[src/rtl/data_cache_pkg.sv]
// Shared types and address-split helpers for the direct-mapped data cache.
package data_cache_pkg;

  localparam int ADDR_W = 32;
  localparam int OFF_W  = 2;

  typedef enum logic [1:0] {
    IDLE,
    READ_MISS,
    WRITE
  } state_t;

  function automatic int idx_w(input int lines);
    return $clog2(lines);
  endfunction

  function automatic int tag_w(input int lines);
    return ADDR_W - OFF_W - $clog2(lines);
  endfunction

endpackage

[src/rtl/cache_line_store.sv]
// Tag/valid/data arrays: one combinational read port, one synchronous write port.
module cache_line_store #(
  parameter int LINES = 32,
  parameter int IB    = 5,
  parameter int TAG_W = 25
) (
  input  logic             clk,
  input  logic             rst,
  input  logic [IB-1:0]    rd_index,
  output logic             rd_valid,
  output logic [TAG_W-1:0] rd_tag,
  output logic [31:0]      rd_data,
  input  logic             wr_en,
  input  logic [IB-1:0]    wr_index,
  input  logic [TAG_W-1:0] wr_tag,
  input  logic [31:0]      wr_data
);

  logic [LINES-1:0] valid;
  logic [TAG_W-1:0] tags  [LINES];
  logic [31:0]      words [LINES];

  assign rd_valid = valid[rd_index];
  assign rd_tag   = tags[rd_index];
  assign rd_data  = words[rd_index];

  always_ff @(posedge clk or posedge rst) begin
    if (rst) begin
      valid <= '0;
    end else if (wr_en) begin
      valid[wr_index] <= 1'b1;
    end
  end

  // Payload arrays carry no reset; valid alone gates their use.
  always_ff @(posedge clk) begin
    if (wr_en) begin
      tags[wr_index]  <= wr_tag;
      words[wr_index] <= wr_data;
    end
  end

endmodule

[src/rtl/data_cache.sv]
// Write-through, no-write-allocate direct-mapped data cache for the MEM stage.
module data_cache
  import data_cache_pkg::*;
#(
  parameter int LINES       = 32,
  parameter int MEM_LATENCY = 4
) (
  input  logic        clk,
  input  logic        rst,
  input  logic        cpu_read,
  input  logic        cpu_write,
  input  logic [31:0] cpu_address,
  input  logic [31:0] cpu_write_data,
  output logic [31:0] cpu_read_data,
  output logic        stall,
  output logic        mem_read,
  output logic        mem_write,
  output logic [31:0] mem_address,
  output logic [31:0] mem_write_data,
  input  logic [31:0] mem_read_data,
  output logic [31:0] hit_count,
  output logic [31:0] miss_count
);

  localparam int IB = idx_w(LINES);
  localparam int TW = tag_w(LINES);
  localparam int CW = $clog2(MEM_LATENCY + 1);
  localparam logic [CW-1:0] LAST = CW'(MEM_LATENCY - 1);

  state_t state, state_nx;
  logic [CW-1:0] cnt;

  logic [IB-1:0] index;
  logic [TW-1:0] tag;
  logic          line_valid;
  logic [TW-1:0] line_tag;
  logic [31:0]   line_data;
  logic          hit;
  logic          is_read;

  logic          line_we;
  logic [31:0]   line_wdata;
  logic          cnt_clr;
  logic          cnt_inc;
  logic          hit_inc;
  logic          miss_inc;
  logic          unused_ok;

  assign index     = cpu_address[OFF_W+IB-1:OFF_W];
  assign tag       = cpu_address[ADDR_W-1:OFF_W+IB];
  assign unused_ok = ^cpu_address[OFF_W-1:0];
  assign hit       = line_valid && (line_tag == tag);
  assign is_read   = cpu_read && !cpu_write;

  cache_line_store #(
    .LINES (LINES),
    .IB    (IB),
    .TAG_W (TW)
  ) u_store (
    .clk      (clk),
    .rst      (rst),
    .rd_index (index),
    .rd_valid (line_valid),
    .rd_tag   (line_tag),
    .rd_data  (line_data),
    .wr_en    (line_we),
    .wr_index (index),
    .wr_tag   (tag),
    .wr_data  (line_wdata)
  );

  always_ff @(posedge clk or posedge rst) begin
    if (rst) begin
      state <= IDLE;
    end else begin
      state <= state_nx;
    end
  end

  always_ff @(posedge clk or posedge rst) begin
    if (rst) begin
      cnt <= '0;
    end else if (cnt_clr) begin
      cnt <= '0;
    end else if (cnt_inc) begin
      cnt <= cnt + CW'(1);
    end
  end

  always_ff @(posedge clk or posedge rst) begin
    if (rst) begin
      hit_count  <= '0;
      miss_count <= '0;
    end else begin
      if (hit_inc)  hit_count  <= hit_count + 32'd1;
      if (miss_inc) miss_count <= miss_count + 32'd1;
    end
  end

  always_comb begin
    state_nx       = state;
    stall          = 1'b0;
    mem_read       = 1'b0;
    mem_write      = 1'b0;
    mem_address    = '0;
    mem_write_data = '0;
    cpu_read_data  = '0;
    line_we        = 1'b0;
    line_wdata     = '0;
    cnt_clr        = 1'b0;
    cnt_inc        = 1'b0;
    hit_inc        = 1'b0;
    miss_inc       = 1'b0;
    unique case (state)
      IDLE: begin
        if (cpu_write) begin
          stall    = 1'b1;
          state_nx = WRITE;
        end else if (is_read && hit) begin
          cpu_read_data = line_data;
          hit_inc       = 1'b1;
        end else if (is_read) begin
          stall    = 1'b1;
          miss_inc = 1'b1;
          cnt_clr  = 1'b1;
          state_nx = READ_MISS;
        end
      end
      READ_MISS: begin
        mem_read    = 1'b1;
        mem_address = cpu_address;
        cnt_inc     = 1'b1;
        if (cnt == LAST) begin
          cpu_read_data = mem_read_data;
          line_we       = 1'b1;
          line_wdata    = mem_read_data;
          state_nx      = IDLE;
        end else begin
          stall = 1'b1;
        end
      end
      WRITE: begin
        mem_write      = 1'b1;
        mem_address    = cpu_address;
        mem_write_data = cpu_write_data;
        line_we        = hit;
        line_wdata     = cpu_write_data;
        state_nx       = IDLE;
      end
      default: state_nx = IDLE;
    endcase
    // Reset must silence the bus at once, even mid-transaction.
    if (rst) begin
      stall         = 1'b0;
      mem_read      = 1'b0;
      mem_write     = 1'b0;
      cpu_read_data = '0;
      line_we       = 1'b0;
    end
  end

endmodule

[config.mk]
export PLATFORM = asap7
export DESIGN_NAME = data_cache
export DESIGN_NICKNAME = d
export VERILOG_FILES = /design/src/rtl/data_cache_pkg.sv /design/src/rtl/cache_line_store.sv /design/src/rtl/data_cache.sv
export SDC_FILE = /design/constraint.sdc
export NUM_CORES = 2
export LEC_CHECK = 0
export BUFFER_PORTS_ARGS = -buffer_cell BUFx4_ASAP7_75t_R
export CAP_MARGIN = 20
export CORE_AREA = 1 1 69.5 69.7
export CORNER = WC
export CTS_BUF_LIST = BUFx16f_ASAP7_75t_R
export DETAILED_ROUTE_END_ITERATION = 7
export DIE_AREA = 0 0 70.5 70.7
export PLACE_DENSITY = 0.5
export SLEW_MARGIN = 20
export SYNTH_ARGS = -nofsm -noshare
export SYNTH_HDL_FRONTEND = slang
export SYNTH_SLANG_ARGS = --single-unit
[constraint.sdc]
# times in ps, capacitances in fF
create_clock -name clk -period 1000 [get_ports clk]
set_clock_uncertainty 15 [all_clocks]
set_input_delay 150 -clock clk [delete_from_list [all_inputs] [get_ports clk]]
set_output_delay 150 -clock clk [all_outputs]
set_load 3 [all_outputs]
==> run_results.csv <==
group,metric,value,unit
sta,timing.final.hold_violations,0,
routing,m3_wire_length,24000,um
placement,buffer_ports.inserted,262,
floorplan,die_width,70.5,um
synthesis,synth.cell_area,1400,um2
critical_path,path_max_fanout,15,
synthesis,netlist.top_cell.by_area,"DFFHQNx1_ASAP7_75t_R",
critical_path,timing.critical_path.to_type,"output port",
clock_tree,cts_buffers,117,
placement,routabilityCongestion,0.611,
global_route,grt_usage,11.4,%
sta,setup_violations,33,
floorplan,fp.coreArea,4700,um2
hold_path,hold_path.class,"input port to asynchronous set/reset pin",
routing,drt_iter0_drc,2856,
layout,final_core_util,31.5,%
synthesis,yosysWarnings,1,
floorplan,die_height,70.7,um
floorplan,initial_core_util,29.9,%
outcome,violations,"setup timing",
critical_path,crit_path_cell_trace,"BUFx16f > BUFx12f > BUFx12f > BUFx6f > NAND2x1 > OA211x2 > OA21x2 > OR4x1 > OR2x2 > XOR2x2 > OR5x1 > OR4x1 > BUFx6f > AO32x1 > OA21x2 > BUFx6f",
layout,antenna-diode-count,0,
routing,ant_nets,0,
synthesis,synth_cells,10639,
routing,drc,0,
global_route,grt_max_degree,77,
run,timing.max_cap.violations,0,
global_route,top_usage_layer,"M2",
routing,wl,50000,um
synthesis,synthesis.area_per_instance,0.132,um2
clock_tree,cts_tree,"built",
routing,avgViaCountPerCell,9.72,
pwr,power_leakage,19100,nW
clock_tree,cts.clk_slew.worst_paths,23,ps
placement,total_half_perimeter_wirelength_after_legalization_and_detailed_placement,33600,um
placement,place_area,1410,um2
clock_tree,clock_tree.buffer_depth,4,
synthesis,ys_top_cells_by_area,"DFFHQNx1_ASAP7_75t_R 38%, AOI22x1_ASAP7_75t_R 10%, BUFx2_ASAP7_75t_R 7.2%",
critical_path,critPathArrivalTime,930,ps
layout,drive_above_1_share,27.4,%
critical_path,cpMaxStageDelayCell,"OR5x1_ASAP7_75t_R",
global_route,grt_remaining_overflow,0,
routing,routedWlPerCell,4.46,um
synthesis,post-synth-top-count-cell,"DFFHQNx1_ASAP7_75t_R",
synthesis,synth_cell_types,41,
global_route,grt_pass1_wl,67200,um
global_route,grt_pass1_vias,89913,
sta,rsz0062_at_grt,"yes",
layout,flow.area_growth_from_synthesis,5.52,%
critical_path,worstSetupPathType,"input port to output port",
critical_path,cp.required,835,ps
sta,setup_slack,-95.0,ps
routing,wirelength_m2,18900,um
clock_tree,cts_root_buffer,"BUFx16f_ASAP7_75t_R",
critical_path,slowest_delay,88,ps
floorplan,floorplan.io_pins,263,
global_route,m3_usage,23.1,%
critical_path,cp_common_cell,"BUFx6f_ASAP7_75t_R",
sta,layout_min_cycle_time,1095,ps
layout,nets,10448,
pwr,power_density,2990,nW/um2
routing,drtPass1Iterations,6,
critical_path,timing.critical_path.buf_inv,6,
synthesis,async_reset_ff_share,5.25,%
routing,m4_wire_length,5940,um
layout,postLayoutCellArea,1480,um2
clock_tree,clkLatencyLatePin,169,ps
placement,dp_slack,-118,ps
sta,max_freq,913,MHz
synthesis,netlist.area_leader.share,37.9,%
floorplan,design.die.area,4980,um2
pwr,vdd_ir_drop_max,1.54,mV
placement,dp.cells,10916,
sta,final_max_slew_viol_count,0,
global_route,gr-usage-m4,3.46,%
layout,final_cells,11209,
sta,worst-slew-pin-transition,266,ps
outcome,run_status,"complete, but fails checks",
sta,slew-limit-headroom,16.8,%
global_route,grt.m2_usage,27.2,%
synthesis,ys_dominant_reg_cell,"DFFHQNx1_ASAP7_75t_R",
critical_path,worst_path_dominant_cell_family,"simple AND/OR/NAND/NOR gates",
synthesis,sequential_area_share_after_synthesis,40.7,%
clock_tree,h-tree-depth,3,
sta,timing.final.crit_share,110,%
synthesis,ys_seq_elements,1925,
critical_path,critPathLaunchType,"input port",
clock_tree,tritoncts_num_sinks,1925,
synthesis,synth.cells.most_frequent,"1824 x DFFHQNx1_ASAP7_75t_R, 1382 x BUFx2_ASAP7_75t_R, 1106 x INVx1_ASAP7_75t_R, 971 x AOI22x1_ASAP7_75t_R, 875 x NAND2x1_ASAP7_75t_R",
floorplan,row_count,254,
routing,vias,108964,
-- power breakdown --
| part | total [mW] | switching [mW] | internal (mW) |
|---|---|---|---|
| registers | 2.17 | 0.110 | 2.06 |
| logic | 0.832 | 0.474 | 0.346 |
| clock network | 1.41 | 0.700 | 0.712 |
| total | 4.42 | 1.28 | 3.11 |
-- cell families (layout without fill, tap and decap cells) --
logic type	after synthesis	count (layout)	share of synthesized area [%]
XOR/XNOR	64	64	0.732
AO/OA/AOI/OAI	3365	3365	29.9
other	1	101	0.00312
buffers and inverters	2753	2459	12.6
AND/OR/NAND/NOR	2531	2531	16.1
flip-flops	1925	1925	40.7
-- timing repair --
item | 4_1_cts | 5_1_grt
resized for setup | 202 | 36
pin swaps | 28 | 32
endpoints found under the setup margin | 33 | 33
setup buffers | 35 | 21
gates cloned | 8 | 5
hold buffers | 2 | 0
hold endpoints to repair | 6 | 0
-- layer usage --
metal  vias to the layer above  part of all wire [%]
M7                           -                     0
M3                        8631                    48
M6                           4                 0.022
M1                       36337                     -
M2                       63264                    38
M5                           8                   2.3
M4                         720                    12
-- layout make-up --
cell class | count | area, um2
Tie cell | 101 | 4.42
Clock inverter | 89 | 7.71
Tap cell | 764 | 22.3
Inverter | 1108 | 48.8
Sequential cell | 1925 | 570
Fill cell | 20350 | 3220
Clock buffer | 127 | 40.7
Multi-Input combinational cell | 5960 | 657
Timing Repair inverter | 1 | 0.117
Timing Repair Buffer | 1134 | 129
-- through the flow --
stage	power [mW]	hold slack [ps]	setup TNS, ps
5_1_grt	4.51	14.9	-2716
4_1_cts	4.40	2.92	-2170
2_1_floorplan	2.87	58.4	0
6_report	4.42	33.1	-2630
3_5_place_dp	3.04	61.4	-124631
3_3_place_gp	3.03	60.7	-120930
-- flip-flops by register name (all words and copies together) (netlist names) --
name,flops
u_store.tags,800
u_store.valid,32
cnt,3
hit_count,32
u_store.words,1024
miss_count,32
state,2
-- cell usage in the layout, fill, tap and decap left out, types with 5 or more instances in the layout --
master,count
DFFHQNx1_ASAP7_75t_R,1824
INVx1_ASAP7_75t_R,1115
AOI22x1_ASAP7_75t_R,971
NAND2x1_ASAP7_75t_R,873
AND3x1_ASAP7_75t_R,726
OA211x2_ASAP7_75t_R,679
AO32x1_ASAP7_75t_R,568
AND2x2_ASAP7_75t_R,355
BUFx6f_ASAP7_75t_R,341
OAI22x1_ASAP7_75t_R,297
OA21x2_ASAP7_75t_R,288
AO21x1_ASAP7_75t_R,266
BUFx2_ASAP7_75t_R,265
NOR2x1_ASAP7_75t_R,241
BUFx4_ASAP7_75t_R,226
BUFx3_ASAP7_75t_R,179
BUFx16f_ASAP7_75t_R,131
OR4x1_ASAP7_75t_R,124
DFFASRHQNx1_ASAP7_75t_R,101
TIEHIx1_ASAP7_75t_R,101
AOI21x1_ASAP7_75t_R,100
OAI21x1_ASAP7_75t_R,82
OR2x2_ASAP7_75t_R,73
AO22x1_ASAP7_75t_R,62
BUFx5_ASAP7_75t_R,62
XNOR2x2_ASAP7_75t_R,60
OR3x1_ASAP7_75t_R,57
BUFx12f_ASAP7_75t_R,37
INVx2_ASAP7_75t_R,35
OR5x1_ASAP7_75t_R,26
INVx3_ASAP7_75t_R,25
AND4x1_ASAP7_75t_R,24
AO21x2_ASAP7_75t_R,23
BUFx4f_ASAP7_75t_R,16
AO211x2_ASAP7_75t_R,11
INVx6_ASAP7_75t_R,10
NOR3x1_ASAP7_75t_R,9
AO221x1_ASAP7_75t_R,8
AND4x2_ASAP7_75t_R,6
AND5x1_ASAP7_75t_R,5
-- final timing paths --
check,startpoint,endpoint,slack (ps),depth (start not counted)
setup / recovery,cpu_address[2],stall,-95,16
hold / removal,rst,cnt[0],33,3
setup reg to reg,u_store.tags[31][0],u_store.tags[7][24],73,14
hold reg to reg,u_store.words[2][14],u_store.words[2][14],61,1
max in group asynchronous,rst,miss_count[16],586,6
min in group clk,cpu_address[30],u_store.tags[1][23],37,2
-- worst min-delay path: stages --
cell               delay, ps
BUFx2_ASAP7_75t_R         23
BUFx4_ASAP7_75t_R         39
INVx4_ASAP7_75t_R         47
No activity file was read; power rests on OpenSTA's default activity.
